$ cat src/rtl/segled_pkg.sv
// Shared constants for the multiplexed seven-segment scanner: register map,
// control bit positions, segment bit positions and the hex glyph table.
package segled_pkg;

    localparam int ADDR_CTRL     = 8;

    localparam int CTRL_SCAN_EN  = 0;
    localparam int CTRL_HEX_MODE = 1;

    localparam int SEG_A  = 0;
    localparam int SEG_B  = 1;
    localparam int SEG_C  = 2;
    localparam int SEG_D  = 3;
    localparam int SEG_E  = 4;
    localparam int SEG_F  = 5;
    localparam int SEG_G  = 6;
    localparam int SEG_DP = 7;

    // Entry n is the a..g pattern for hex digit n; element 15 is listed first.
    localparam logic [15:0][6:0] HEX7_TABLE = {
        7'h71, 7'h79, 7'h5E, 7'h39, 7'h7C, 7'h77, 7'h6F, 7'h7F,
        7'h07, 7'h7D, 7'h6D, 7'h66, 7'h4F, 7'h5B, 7'h06, 7'h3F
    };

endpackage

$ cat src/rtl/segled_scan_if.sv
// Register write bus shared with the other peripherals: one-cycle wr strobe,
// write address and 32-bit write data.
interface segled_scan_if #(
    parameter int ADDRESS_WIDTH = 5
);
    logic                     wr;
    logic [ADDRESS_WIDTH-1:0] waddr;
    logic [31:0]              wdata;

    modport master (output wr, output waddr, output wdata);
    modport slave  (input  wr, input  waddr, input  wdata);
endinterface

$ cat src/rtl/segled_hex7.sv
// Combinational 4-bit to 7-segment (a..g) decoder; only instantiated when
// SEGLED_HEX_DECODE_EN is defined.
module segled_hex7
    import segled_pkg::*;
(
    input  logic [3:0] nibble,
    output logic [6:0] seg
);
    assign seg = HEX7_TABLE[nibble];
endmodule

$ cat src/rtl/segled_scan.sv
// Multi-digit seven-segment scanner with per-digit segment registers and a dead
// cycle per digit slot. Optional hex decoding is built when SEGLED_HEX_DECODE_EN is defined.
module segled_scan
    import segled_pkg::*;
#(
    parameter int ADDRESS_WIDTH = 5,
    parameter int NUM_DIGITS    = 4,
    parameter int SCAN_DIV      = 50000
)(
    input  logic                  clk,
    input  logic                  rstn,
    segled_scan_if.slave          bus,
    output logic [7:0]            segled_pin,
    output logic [NUM_DIGITS-1:0] digit_sel
);
    localparam int IDX_W = (NUM_DIGITS > 1) ? $clog2(NUM_DIGITS) : 1;
    localparam int CNT_W = $clog2(SCAN_DIV);
    localparam logic [CNT_W-1:0] CNT_LAST = CNT_W'(SCAN_DIV - 1);
    localparam logic [IDX_W-1:0] IDX_LAST = IDX_W'(NUM_DIGITS - 1);

    logic                       ctrl_wr;
    logic [NUM_DIGITS-1:0][7:0] digit_all;
    logic [7:0]                 cur_digit;
    logic [7:0]                 seg_src;

    logic                  scan_en_q,  scan_en_d;
    logic [CNT_W-1:0]      scan_cnt_q, scan_cnt_d;
    logic [IDX_W-1:0]      idx_q,      idx_d;
    logic [7:0]            seg_q,      seg_d;
    logic [NUM_DIGITS-1:0] sel_q,      sel_d;

    assign ctrl_wr = bus.wr && (bus.waddr == ADDRESS_WIDTH'(ADDR_CTRL));

    generate
        for (genvar gi = 0; gi < NUM_DIGITS; gi++) begin : g_digit
            logic [7:0] dig_q, dig_d;

            always_comb begin
                dig_d = dig_q;
                if (bus.wr && (bus.waddr == ADDRESS_WIDTH'(gi)))
                    dig_d = bus.wdata[7:0];
            end

            always_ff @(posedge clk or negedge rstn) begin
                if (!rstn) dig_q <= '0;
                else       dig_q <= dig_d;
            end

            assign digit_all[gi] = dig_q;
        end
    endgenerate

    always_comb begin
        cur_digit = '0;
        for (int k = 0; k < NUM_DIGITS; k++)
            if (idx_q == IDX_W'(k)) cur_digit = digit_all[k];
    end

`ifdef SEGLED_HEX_DECODE_EN
    logic       hex_mode_q, hex_mode_d;
    logic [6:0] hex_seg;
    logic       unused_wdata;

    segled_hex7 u_hex7 (
        .nibble (cur_digit[3:0]),
        .seg    (hex_seg)
    );

    always_comb begin
        hex_mode_d = hex_mode_q;
        if (ctrl_wr) hex_mode_d = bus.wdata[CTRL_HEX_MODE];
    end

    always_ff @(posedge clk or negedge rstn) begin
        if (!rstn) hex_mode_q <= 1'b0;
        else       hex_mode_q <= hex_mode_d;
    end

    // Decimal point passes through untouched; bits 6:4 of the digit are don't-care.
    assign seg_src      = hex_mode_q ? {cur_digit[SEG_DP], hex_seg} : cur_digit;
    assign unused_wdata = &{1'b0, bus.wdata[31:8]};
`else
    logic unused_wdata;

    assign seg_src      = cur_digit;
    assign unused_wdata = &{1'b0, bus.wdata[31:8]};
`endif

    always_comb begin
        scan_en_d  = ctrl_wr ? bus.wdata[CTRL_SCAN_EN] : scan_en_q;
        scan_cnt_d = scan_cnt_q;
        idx_d      = idx_q;
        if (scan_en_q) begin
            if (scan_cnt_q == CNT_LAST) begin
                scan_cnt_d = '0;
                idx_d      = (idx_q == IDX_LAST) ? '0 : idx_q + 1'b1;
            end else begin
                scan_cnt_d = scan_cnt_q + 1'b1;
            end
        end
        seg_d = seg_src;
        // Count 0 of each slot is the blanking cycle between digits.
        sel_d = (scan_en_q && (scan_cnt_q != '0)) ? (NUM_DIGITS'(1) << idx_q) : '0;
    end

    always_ff @(posedge clk or negedge rstn) begin
        if (!rstn) begin
            scan_en_q  <= 1'b1;
            scan_cnt_q <= '0;
            idx_q      <= '0;
            seg_q      <= '0;
            sel_q      <= '0;
        end else begin
            scan_en_q  <= scan_en_d;
            scan_cnt_q <= scan_cnt_d;
            idx_q      <= idx_d;
            seg_q      <= seg_d;
            sel_q      <= sel_d;
        end
    end

    assign segled_pin = seg_q;
    assign digit_sel  = sel_q;

endmodule

$ cat src/flat_wrapper.sv
// flat-port wrapper written by rule: the top's interface ports become plain ports
module segled_scan_flat import segled_pkg::*;
#(
    parameter int ADDRESS_WIDTH = 5,
    parameter int NUM_DIGITS    = 4,
    parameter int SCAN_DIV      = 50000
)
  (clk, rstn, segled_pin, digit_sel, bus_wr, bus_waddr, bus_wdata);
  segled_scan_if #(.ADDRESS_WIDTH(ADDRESS_WIDTH)) bus_i ();
  input  logic clk;
  input  logic rstn;
  output logic [7:0] segled_pin;
  output logic [NUM_DIGITS-1:0] digit_sel;
  input wire logic [$bits(bus_i.wr)-1:0] bus_wr;
  input wire logic [$bits(bus_i.waddr)-1:0] bus_waddr;
  input wire logic [$bits(bus_i.wdata)-1:0] bus_wdata;
  assign bus_i.wr = bus_wr;
  assign bus_i.waddr = bus_waddr;
  assign bus_i.wdata = bus_wdata;
  segled_scan #(.ADDRESS_WIDTH(ADDRESS_WIDTH), .NUM_DIGITS(NUM_DIGITS), .SCAN_DIV(SCAN_DIV)) u_core (.clk(clk), .rstn(rstn), .bus(bus_i), .segled_pin(segled_pin), .digit_sel(digit_sel));
endmodule
$ cat config.mk
export PLATFORM = asap7
export DESIGN_NAME = segled_scan_flat
export DESIGN_NICKNAME = d
export VERILOG_FILES = /design/src/rtl/segled_pkg.sv /design/src/rtl/segled_scan_if.sv /design/src/rtl/segled_hex7.sv /design/src/rtl/segled_scan.sv /design/src/flat_wrapper.sv
export SDC_FILE = /design/constraint.sdc
export NUM_CORES = 1
export LEC_CHECK = 0
export ABC_AREA = 1
export BUFFER_PORTS_ARGS = -buffer_cell BUFx2_ASAP7_75t_R
export CORE_AREA = 0.8 0.8 10 10.2
export CORNER = BC
export CTS_CLUSTER_SIZE = 10
export DETAILED_ROUTE_END_ITERATION = 16
export DIE_AREA = 0 0 10.8 11
export PLACE_DENSITY = 0.82
export REMOVE_ABC_BUFFERS = 1
export SETUP_SLACK_MARGIN = 10.0
export SLEW_MARGIN = 20
export SYNTH_ARGS = -nofsm -noshare
export SYNTH_HDL_FRONTEND = slang
export SYNTH_SLANG_ARGS = --single-unit
$ cat constraint.sdc
# times in ps, capacitances in fF
create_clock -name clk -period 430 [get_ports clk]
set_input_delay 86 -clock clk [delete_from_list [all_inputs] [get_ports clk]]
set_output_delay 86 -clock clk [all_outputs]
set_load 1 [all_outputs]
==> results of run 1 <==
[path summary, 6_finish.rpt]
kind | startpoint | to | cells past startpoint
max | u_core.segled_pin[0] | segled_pin[0] | 2
min in group asynchronous | rstn | u_core.g_digit[3].dig_q[4] | 1
max in group asynchronous | rstn | u_core.scan_en_q | 1
max reg2reg | u_core.scan_en_q | u_core.scan_cnt_q[13] | 5
min | u_core.scan_cnt_q[3] | u_core.scan_cnt_q[3] | 1
min reg2reg | u_core.scan_cnt_q[3] | u_core.scan_cnt_q[3] | 1
[synthesized netlist by cell type]
library cell  count  share of area, %
AND2x2            7               1.3
AND3x1           13               2.3
AND4x1            2              0.42
AO21x1           42               7.5
AO22x1            7               1.9
AOI21x1           4              0.96
BUFx2             2              0.30
BUFx3             1              0.18
BUFx6f            6               1.8
DFFASRHQNx1      63                49
INVx1            75               6.7
INVx2             2              0.24
NAND2x1          20               3.6
NAND2x2           5               1.5
NAND3x1           4               1.3
NAND3x2           2               1.2
NOR2x1           61                11
NOR2x2            5               1.5
NOR3x1            3              0.99
OA211x2           4              0.96
OA21x2            1              0.21
OA22x2            7               2.1
OAI21x1           1              0.24
OR2x2             1              0.18
OR3x1             1              0.18
OR4x1             1              0.21
TIEHIx1           1             0.090
XOR2x1            1              0.36
XOR2x2            6               2.0
[placed cells by master, fill, tap and decap left out]
| cell type | instances |
|---|---|
| NOR2x2 | 5 |
| INVx4 | 4 |
| AND2x2 | 7 |
| TIEHIx1 | 63 |
| OAI21x1 | 1 |
| NOR3x1 | 3 |
| OA211x2 | 4 |
| OA21x2 | 1 |
| INVx1 | 75 |
| OR4x1 | 1 |
| BUFx12 | 1 |
| OA22x2 | 7 |
| INVx2 | 2 |
| AOI21x1 | 4 |
| NAND2x1 | 20 |
| INVx5 | 1 |
| BUFx2 | 36 |
| NAND3x2 | 2 |
| NOR2x1 | 61 |
| AND3x1 | 13 |
| DFFASRHQNx1 | 63 |
| AO22x1 | 7 |
| XOR2x2 | 6 |
| XOR2x1 | 1 |
| OR2x2 | 1 |
| AND4x1 | 2 |
| NAND2x2 | 5 |
| AO21x1 | 42 |
| NAND3x1 | 4 |
| OR3x1 | 1 |
| INVx3 | 1 |
[per-stage QoR]
stage          cell area (um2)  total power, mW  worst slack (ps)
4_1_cts                   55.8            0.515               231
2_1_floorplan             50.4            0.352               245
3_3_place_gp              54.4            0.374               224
5_1_grt                   55.8            0.531               227
6_report                  55.8            0.515               232
3_5_place_dp              54.4            0.377               222
[power by group]
part | total [mW] | internal [mW] | switching [mW]
combinational | 0.136 | 0.0597 | 0.0760
clock | 0.143 | 0.0528 | 0.0897
sequential | 0.237 | 0.212 | 0.0246
total | 0.515 | 0.325 | 0.190
[critical path: cells and delay by family (launching register included)]
family / cells / cell delay (ps)
DFF: 1 / 45
buffers and inverters: 2 / 21
[registers in the layout, indices dropped and copies added (netlist names)]
register and count:
u_core.segled_pin 8, u_core.scan_en_q 1, u_core.scan_cnt_q 16, u_core.digit_sel 4, u_core.idx_q 2, u_core.g_digit.dig_q 32
[final cells by class]
type / instances / area (um2) / area share [%]
Sequential cell: 63 / 23.9 / 42.8
Multi-Input combinational cell: 198 / 20.4 / 36.5
Inverter: 77 / 3.40 / 6.09
Tie cell: 63 / 2.76 / 4.94
Tap cell: 68 / 1.98 / 3.55
Timing Repair Buffer: 27 / 1.97 / 3.53
Clock buffer: 10 / 0.889 / 1.59
Clock inverter: 6 / 0.525 / 0.941
[cell families (layout without fill, tap and decap cells)]
group           Yosys count  count (layout)  share of synthesized area [%]
compound gates           66              66                           13.9
xor+xnor                  7               7                           2.33
buf+inv                  86             120                           9.23
flops                    63              63                           48.9
other cells               1              63                         0.0896
simple gates            125             125                           25.6
[layer usage]
layer / routed length [um] / share of wire [%] / up-vias
M1: - / - / 1188
M2: 271 / 37 / 1677
M3: 360 / 49 / 180
M4: 76 / 10 / 21
M5: 19 / 2.6 / 0
M6: 0 / 0 / 0
M7: 0 / 0 / -
==> out/qor.yml, run 1 <==
outcome:
  status: "finished, final reports clean"
floorplan:
  die_y_um: 11
  io_pins: 52
  coreArea_um2: 84.3
  die-area_um2: 119
  fp.dieW_um: 10.8
  fp-row-count: 34
  initial_core_util_pct: 57.9
clock_tree:
  postCtsSetupRepairBufs: 0
  cts_max_level: 3
  cts_buffers: 9
  cts_sinks: 63
  clk_pin_slew_ps: 25
  cts-root-buf: "BUFx2"
  cts_tree: "done"
  clkLatencyLatePin_ps: 47
  ctsHoldBuffers: 0
  cts_resized: 0
  ctsLongestPathBuffers: 2
sta:
  hold_viol: 0
  fmax_mhz: 5050
  min_period_over_period_pct: 46.1
  slew_headroom_pct: 36.1
  final.hold.worst_slack_ps: 46.8
  setup_viol: 0
  clock_skew_ps: 4.76
  rsz0062_at_grt: "no"
  drv_slew: 0
  worstMarginPinSlew_ps: 205
  final.min_clock_period_ps: 198
  fin_setup_tns_ps: 0
setup_path:
  cp_slowest_cell: "DFFASRHQNx1"
  worst_setup_path_start_kind: "flop"
  crit_fanout: 1
  arrival_ps: 112
  r2r_slack_ps: 234
  crit_chain: "INVx1 -> BUFx2"
  end_kind: "output pin"
  worstSetupPathType: "flop to output pin"
  cp.required_ps: 344
  max_stage_delay_ps: 45
routing:
  wire_per_inst_um: 1.42
  firstDrtPassIters: 3
  post_drt_via_cell_ratio: 5.99
  postRouteAntennaNets: 0
  first_iter_violations: 84
  routed_wl_um: 729
  drc: 0
  vias: 3066
layout:
  final_core_util_pct: 66.2
  stdcell_count: 512
  nNetsFinal: 479
  drive_above_1_share_pct: 18.7
  synthToLayoutAreaGrowth_pct: 14.3
  num-fill-cells: 447
  antenna_cells: 0
global_route:
  grt_pass1_vias: 2879
  grt_overflow: 0
  grt_use_m2_pct: 19.8
  grt_max_degree: 64
  track_usage_pct: 8.25
  busiest_layer: "M2"
  grt_pass1_wl_mm: 1.24
  use_m3_pct: 16.0
  gr-usage-m4_pct: 1.86
synth:
  ys_seq_area_share_pct: 48.9
  synth_cells: 348
  avgSynthCellArea_um2: 0.140
  synth_cell_types: 29
  yosysWarningCount: 1
  yosys_register_bits: 63
  synthesis.area_um2: 48.8
placed_design:
  dp_cells: 496
  port_buffers: 27
  gp_routability_congestion: 0.556
  dp_hpwl_um: 530
min_path:
  hp-class: "flop to flop"
flow_run:
  drv_cap: 0
power:
  p_leak_nw: 23.4
  powerDensity_mw_per_mm2: 9230
  ir_worst_vdd_v: 0.00217
(Power assumes the default switching activity.)
==> inputs of run 2 (changes only) <==
--- a/config.mk
+++ b/config.mk
@@ -5,14 +5,14 @@
 export SDC_FILE = /design/constraint.sdc
 export NUM_CORES = 1
 export LEC_CHECK = 0
-export ABC_AREA = 1
+export ABC_AREA = 0
 export BUFFER_PORTS_ARGS = -buffer_cell BUFx2_ASAP7_75t_R
-export CORE_AREA = 0.8 0.8 10 10.2
+export CORE_AREA = 0.8 0.8 9.7 9.9
 export CORNER = BC
 export CTS_CLUSTER_SIZE = 10
 export DETAILED_ROUTE_END_ITERATION = 16
-export DIE_AREA = 0 0 10.8 11
-export PLACE_DENSITY = 0.82
+export DIE_AREA = 0 0 10.5 10.7
+export PLACE_DENSITY = 0.8
 export REMOVE_ABC_BUFFERS = 1
 export SETUP_SLACK_MARGIN = 10.0
 export SLEW_MARGIN = 20
==> constraint.sdc (replaced) <==
# times in ps, capacitances in fF
create_clock -name clk -period 195 [get_ports clk]
set_input_delay 39 -clock clk [delete_from_list [all_inputs] [get_ports clk]]
set_output_delay 39 -clock clk [all_outputs]
set_load 1 [all_outputs]
==> run 2 against run 1 <==
Against the previous run: first-iteration DRC count increased by 1.2%; largest power group unchanged; final cell count decreased by 9.0%; critical path depth increased by 2.
==> out/qor.yml, run 2 <==
power:
  combPwrFrac_pct: 29.5  # was 26.4%
  powerDensity_mw_per_mm2: 25000  # was 9230 mW/mm2
  p_leak_nw: 27.2  # was 23.4 nW
  power.share.sequential_pct: 46.4  # was 46.0%
  intPower_uw: 914  # was 325 uW
  p_clk_share_pct: 24.1  # was 27.7%
  fin_total_pwr_mw: 1.32  # was 515 uW
  p_sw_uw: 410  # was 190 uW
  swShare_pct: 31.0  # was 37.0%
  ir_worst_vdd_v: 0.00546  # was 0.00217 V
global_route:
  grt_pass1_wl_mm: 1.18  # was 1.24 mm
  grt_overflow: 0  # unchanged
  track_usage_pct: 8.19  # was 8.25%
  grt_max_degree: 30  # was 64
  grt_pass1_vias: 2644  # was 2879
synth:
  netlist.top_cell.by_area: "DFFASRHQNx1"  # unchanged
  avgSynthCellArea_um2: 0.152  # was 0.140 um2
  ys_async_sr_fraction_pct: 100  # unchanged
  yosysWarningCount: 1  # unchanged
  synth_cells: 288  # was 348
  synthesis.area_um2: 43.9  # was 48.8 um2
  synthTopCellsByCount: "DFFASRHQNx1, NAND2x1, INVx1, OA21x2, AO21x1"  # was INVx1, DFFASRHQNx1, NOR2x1, AO21x1, NAND2x1
  yosys_register_bits: 63  # unchanged
  synth_ff_type: "DFFASRHQNx1"  # unchanged
  synth_cell_types: 22  # was 29
  synthTopCellsByArea: "DFFASRHQNx1, NAND2x1, OA21x2, INVx1, AO21x1"  # was DFFASRHQNx1, NOR2x1, AO21x1, INVx1, NAND2x1
  ys_seq_area_share_pct: 54.4  # was 48.9%
  synth_top_cell_area_share_pct: 54.4  # was 48.9%
  synth.most_common_cell: "DFFASRHQNx1"  # was INVx1
min_path:
  hp-class: "primary input to asynchronous set/reset pin"  # was flop to flop
sta:
  worst_slack_ps: 7.22  # was 232 ps
  final.min_clock_period_ps: 188
  min_period_over_period_pct: 96.3
  clock_skew_ps: 3.65  # was 4.76 ps
  drv_slew: 0  # unchanged
  slew_headroom_pct: 69.0  # was 36.1%
  fmax_mhz: 5330
  fin_setup_tns_ps: 0  # unchanged
  rsz0062_at_grt: "yes"  # was no
  hold_viol: 0  # unchanged
  setup_viol: 0  # unchanged
  worstMarginPinSlew_ps: 99.1  # was 205 ps
placed_design:
  dp_hpwl_um: 469  # was 530 um
  gp_routability_congestion: 0.541  # was 0.556
  port_buffers: 27  # unchanged
  place_ws_ps: 1.87  # was 222 ps
  dp_cells: 447  # was 496
routing:
  routed_wl_um: 658  # was 729 um
  postRouteAntennaNets: 0  # unchanged
  firstDrtPassIters: 3  # unchanged
  route.m3.wl_um: 328  # was 360 um
  wl_m2_um: 234  # was 271 um
  drc: 0  # unchanged
  post_drt_via_cell_ratio: 6.00  # was 5.99
  vias: 2797  # was 3066
  wire_per_inst_um: 1.41  # was 1.42 um
  dr_wl_m4_um: 78  # was 76 um
  first_iter_violations: 85  # was 84
floorplan:
  io_pins: 52  # unchanged
  initial_core_util_pct: 55.7  # was 57.9%
  die_y_um: 10.7  # was 11 um
  fp.dieW_um: 10.5  # was 10.8 um
  die-area_um2: 112  # was 119 um2
  coreArea_um2: 78.9  # was 84.3 um2
  fp-row-count: 33  # was 34
layout:
  top_register: "u_core.g_digit.dig_q"  # unchanged
  antenna_cells: 0  # unchanged
  final_cell_mix: "DFFASRHQNx1, TIEHIx1, NAND2x1"  # was INVx1, DFFASRHQNx1, TIEHIx1
  num-fill-cells: 394  # was 447
  synthToLayoutAreaGrowth_pct: 20.6  # was 14.3%
  nNetsFinal: 435  # was 479
  drive_above_1_share_pct: 32.5  # was 18.7%
  largest_register_ff_count: 32  # unchanged
  stdcell_count: 466  # was 512
setup_path:
  cp_common_cell: "OR5x1"
  r2r_start: "u_core.scan_cnt_q[0]"  # was u_core.scan_en_q
  max_stage_delay_ps: 45  # about the same
  cp.required_ps: 228  # was 344 ps
  cp_slowest_cell: "DFFASRHQNx1"  # unchanged
  crit_fanout: 4  # was 1
  crit_chain: "OR5x1 -> OR5x1 -> OR4x1 -> XOR2x2"  # was INVx1 -> BUFx2
  arrival_ps: 220  # was 112 ps
  r2r_slack_ps: 7  # was 234 ps
  end_kind: "flop"  # was output pin
  worst_setup_path_start_kind: "flop"  # unchanged
  worstSetupPathType: "flop to flop"  # was flop to output pin
  reg2reg_to: "u_core.scan_cnt_q[12]"  # was u_core.scan_cnt_q[13]
  r2r_cells: 4  # was 5
clock_tree:
  cts-root-buf: "BUFx2"  # unchanged
  cts_max_level: 3  # unchanged
  cts_buffers: 9  # unchanged
  cts_resized: 0  # unchanged
  cts_sinks: 63  # unchanged
  clkLatencyLatePin_ps: 45  # was 47 ps
  ctsHoldBuffers: 0  # unchanged
  clk_pin_slew_ps: 25  # about the same
  cts_tree: "done"  # unchanged
  ctsLongestPathBuffers: 2  # unchanged
outcome:
  status: "finished, final reports clean"  # unchanged
flow_run:
  drv_cap: 0  # unchanged
==> run 2: critical path: cells and delay by family, from the launching register on <==
kind          cells  cell delay (ps)
xor+xnor          1               24
simple gates      3              106
flops             1               45
==> run 2: power by group through the flow <==
stage	clock network [mW]	logic (mW)	registers (mW)
3_3_place_gp	0	0.374	0.627
4_1_cts	0.323	0.390	0.614
5_1_grt	0.339	0.411	0.620
6_report	0.319	0.390	0.614
3_5_place_dp	0	0.379	0.628
2_1_floorplan	0	0.265	0.642
==> run 2: cell type report <==
cell class	instances	area, um2	share of cell area (%)
multi-input cells	172	17.1	32.4
flip-flops and latches	63	23.9	45.1
clock buffers	12	1.14	2.15
repair buffers	51	4.24	8.01
inverters	35	1.53	2.89
clock inverters	4	0.335	0.633
tie cells	63	2.76	5.21
well taps	66	1.92	3.64
==> run 2: how the worst max path moves through the flow <==
stage,start,to
6_report,u_core.scan_cnt_q[0],u_core.scan_cnt_q[12]
2_1_floorplan,u_core.scan_en_q,u_core.scan_cnt_q[12]
4_1_cts,u_core.scan_cnt_q[0],u_core.scan_cnt_q[12]
5_1_grt,u_core.scan_en_q,u_core.scan_cnt_q[12]
3_3_place_gp,u_core.scan_cnt_q[2],u_core.scan_cnt_q[12]
3_5_place_dp,u_core.scan_cnt_q[2],u_core.scan_cnt_q[12]
==> run 2: stage by stage <==
stage          hold slack [ps]  cell area, um2  utilization (%)
2_1_floorplan             13.2            45.3                -
3_3_place_gp              48.1            51.2             64.9
3_5_place_dp              47.9            51.2             64.9
4_1_cts                   4.38            52.9             67.1
5_1_grt                   2.81            52.9             67.1
6_report                  4.77            52.9             67.1
==> run 2: cells by family after synthesis <==
group	Yosys count	share of synthesized area [%]
AND/OR/NAND/NOR	97	20.3
XOR/XNOR	10	3.65
flip-flops	63	54.4
other	1	0.0996
buffers and inverters	52	6.51
AO/OA/AOI/OAI	65	15.1
==> run 2: metal layers <==
layer	share of wire (%)	track usage (%)
M2	36	18.8
M3	50	16.2
M7	0	0
M5	2.6	3.01
M6	0	0
M4	12	2.38
==> run 2: repair_timing <==
| action | CTS | global route |
|---|---|---|
| pin swaps | 6 | 8 |
| endpoints found under the setup margin | 5 | 9 |
| setup buffers | 3 | 0 |
| endpoints found under the hold margin | 0 | 0 |
==> inputs of run 3 (changes only) <==
--- a/config.mk
+++ b/config.mk
@@ -12,7 +12,8 @@
 export CTS_CLUSTER_SIZE = 10
 export DETAILED_ROUTE_END_ITERATION = 16
 export DIE_AREA = 0 0 10.5 10.7
-export PLACE_DENSITY = 0.8
+export MAX_ROUTING_LAYER = M5
+export PLACE_DENSITY_LB_ADDON = 0.08
 export REMOVE_ABC_BUFFERS = 1
 export SETUP_SLACK_MARGIN = 10.0
 export SLEW_MARGIN = 20
==> run 3 against run 2 <==
Against the previous run: non-clock buffer count increased by 3; critical path depth unchanged; clock skew increased by 0.17 ps; sequential share of layout area decreased by 0.087 points; cell area increased by 0.19%; setup slack got worse by 3.0 ps; clock power decreased by 12%; first-iteration DRC count decreased by 7.1%; critical path type unchanged; flip-flop and latch count unchanged; final cell count increased by 0.64%.
==> out/qor.yml, run 3 (same netlist as run 2, synthesis figures left out) <==
outcome:
  status: "finished, final reports clean"  # unchanged
sta:
  worst_slack_ps: 4.18  # was 7.22 ps
  min_period_over_period_pct: 97.9  # was 96.3%
  rsz0062_at_grt: "yes"  # unchanged
  final.min_clock_period_ps: 191  # was 188 ps
  drv_slew: 0  # unchanged
  hold_viol: 0  # unchanged
  slew_headroom_pct: 80.5  # was 69.0%
  fmax_mhz: 5240  # was 5330 MHz
  clock_skew_ps: 3.81  # was 3.65 ps
  final.hold.worst_slack_ps: 7.80  # was 4.77 ps
  setup_viol: 0  # unchanged
  fin_setup_tns_ps: 0  # unchanged
  worstMarginPinSlew_ps: 62.3  # was 99.1 ps
layout:
  final_cell_mix: "DFFASRHQNx1, TIEHIx1, NAND2x1"  # unchanged
  multi_input_area_um2: 17.1  # unchanged
  num-fill-cells: 429  # was 394
  largest_register_ff_count: 32  # unchanged
  antenna_cells: 0  # unchanged
  nNetsFinal: 438  # was 435
  seq_area_um2: 23.9  # unchanged
  drive_above_1_share_pct: 33.0  # was 32.5%
  top_register: "u_core.g_digit.dig_q"  # unchanged
  stdcell_count: 469  # was 466
  synthToLayoutAreaGrowth_pct: 20.8  # was 20.6%
routing:
  vias: 2849  # was 2797
  post_drt_via_cell_ratio: 6.07  # was 6.00
  routed_wl_um: 694  # was 658 um
  firstDrtPassIters: 2  # was 3
  first_iter_violations: 79  # was 85
  postRouteAntennaNets: 0  # unchanged
  wire_per_inst_um: 1.48  # was 1.41 um
  drc: 0  # unchanged
setup_path:
  max_stage_delay_ps: 46  # was 45 ps
  crit_chain: "OR5x1 -> OR5x1 -> OR4x1 -> XOR2x2"  # unchanged
  crit_fanout: 4  # unchanged
  path_delay_family: "simple AND/OR/NAND/NOR gates"  # unchanged
  cp_common_cell: "OR5x1"  # unchanged
  arrival_ps: 222  # was 220 ps
  path_buf_inv: 0  # unchanged
  cp_slowest_cell: "DFFASRHQNx1"  # unchanged
  cp.required_ps: 226  # was 228 ps
  worstSetupPathType: "flop to flop"  # unchanged
  worst_setup_path_start_kind: "flop"  # unchanged
  end_kind: "flop"  # unchanged
global_route:
  grt_use_m2_pct: 20.4  # was 18.8%
  track_usage_pct: 10.8  # was 8.19%
  grt_max_degree: 50  # was 30
  grt_pass1_vias: 2669  # was 2644
  busiest_layer: "M2"  # unchanged
  use_m3_pct: 15.5  # was 16.2%
  gr-usage-m4_pct: 1.95  # was 2.38%
  grt_overflow: 0  # unchanged
  grt_pass1_wl_mm: 1.19  # was 1.18 mm
floorplan:
  fp.dieW_um: 10.5  # unchanged
  coreArea_um2: 78.9  # unchanged
  die-area_um2: 112  # unchanged
  initial_core_util_pct: 55.7  # unchanged
  die_y_um: 10.7  # unchanged
  fp-row-count: 33  # unchanged
  io_pins: 52  # unchanged
clock_tree:
  cts_tree: "done"  # unchanged
  cts_max_level: 3  # unchanged
  cts_resized: 0  # unchanged
  clk_pin_slew_ps: 23  # was 25 ps
  cts_sinks: 63  # unchanged
  cts-root-buf: "BUFx2"  # unchanged
  cts_buffers: 9  # unchanged
  ctsLongestPathBuffers: 2  # unchanged
  clkLatencyLatePin_ps: 44  # was 45 ps
power:
  fin_total_pwr_mw: 1.29  # was 1.32 mW
  powerDensity_mw_per_mm2: 24400  # was 25000 mW/mm2
  ir_worst_vdd_v: 0.00565  # was 0.00546 V
  p_leak_nw: 27.4  # was 27.2 nW
min_path:
  hp-class: "primary input to asynchronous set/reset pin"  # unchanged
flow_run:
  drv_cap: 0  # unchanged
placed_design:
  dp_cells: 447  # unchanged
  port_buffers: 27  # unchanged
  gp_routability_congestion: 0.607  # was 0.541
  dp_hpwl_um: 481  # was 469 um
  place_ws_ps: 1.84  # was 1.87 ps
run 3: cell types whose count changed in the layout (fill, tap and decap cells not counted):
cell,change
BUFx12,-1
BUFx2,+3
BUFx3,+1
BUFx6f,+1
INVx3,+2
INVx4,-3
run 3: per-stage QoR:
step                utilization (%)  area (um2)
global route                   67.2        53.0
finish                         67.2        53.0
detailed placement             65.0        51.3
global placement               65.0        51.3
CTS                            66.9        52.8
floorplan                         -        45.3
run 3: routing by layer:
metal / part of all wire (%) / wire length [um] / vias to the layer above
M3: 48 / 331 / 147
M5: 2.0 / 14 / 0
M1: - / - / 1102
M4: 8.5 / 59 / 16
M7: 0 / 0 / -
M6: 0 / 0 / 0
M2: 41 / 288 / 1584
run 3: worst register-to-register path, stage delays in order, from the launching register on:
cell and delay, ps:
DFFASRHQNx1 46, OR5x1 36, OR5x1 42, OR4x1 29, XOR2x2 25
run 3: repair_timing:
action | 4_1_cts | 5_1_grt
pin swaps | 9 | 8
setup buffers | 2 | 3
endpoints found under the hold margin | 13 | 0
setup endpoints to repair | 6 | 9
hold buffers | 1 | 0
run 3: worst paths after layout:
| kind | from | to | slack, ps | depth (start not counted) |
|---|---|---|---|---|
| worst max-delay path | u_core.scan_cnt_q[2] | u_core.scan_cnt_q[12] | 4 | 4 |
| worst min-delay path | rstn | u_core.g_digit[0].dig_q[5] | 8 | 2 |
| worst max register to register | u_core.scan_cnt_q[2] | u_core.scan_cnt_q[12] | 4 | 4 |
| worst min register to register | u_core.g_digit[0].dig_q[0] | u_core.g_digit[0].dig_q[0] | 48 | 2 |
| max in group asynchronous | rstn | u_core.digit_sel[1] | 129 | 3 |
| min in group clk | bus_wdata[3] | u_core.g_digit[2].dig_q[3] | 9 | 2 |
run 3: power breakdown:
part | total [mW] | internal [mW] | switching (mW)
Combinational | 0.398 | 0.235 | 0.162
Sequential | 0.615 | 0.546 | 0.0688
Clock | 0.282 | 0.111 | 0.170
run 3: area by class of cell:
cell class                 count  area share [%]
inverter                      35            2.89
multi-input combinational    172            32.3
sequential                    63            45.0
tie                           63            5.20
tap                           66            3.63
clock inverter                 3           0.412
clock buffer                  13            1.98
timing repair buffer          54            8.58
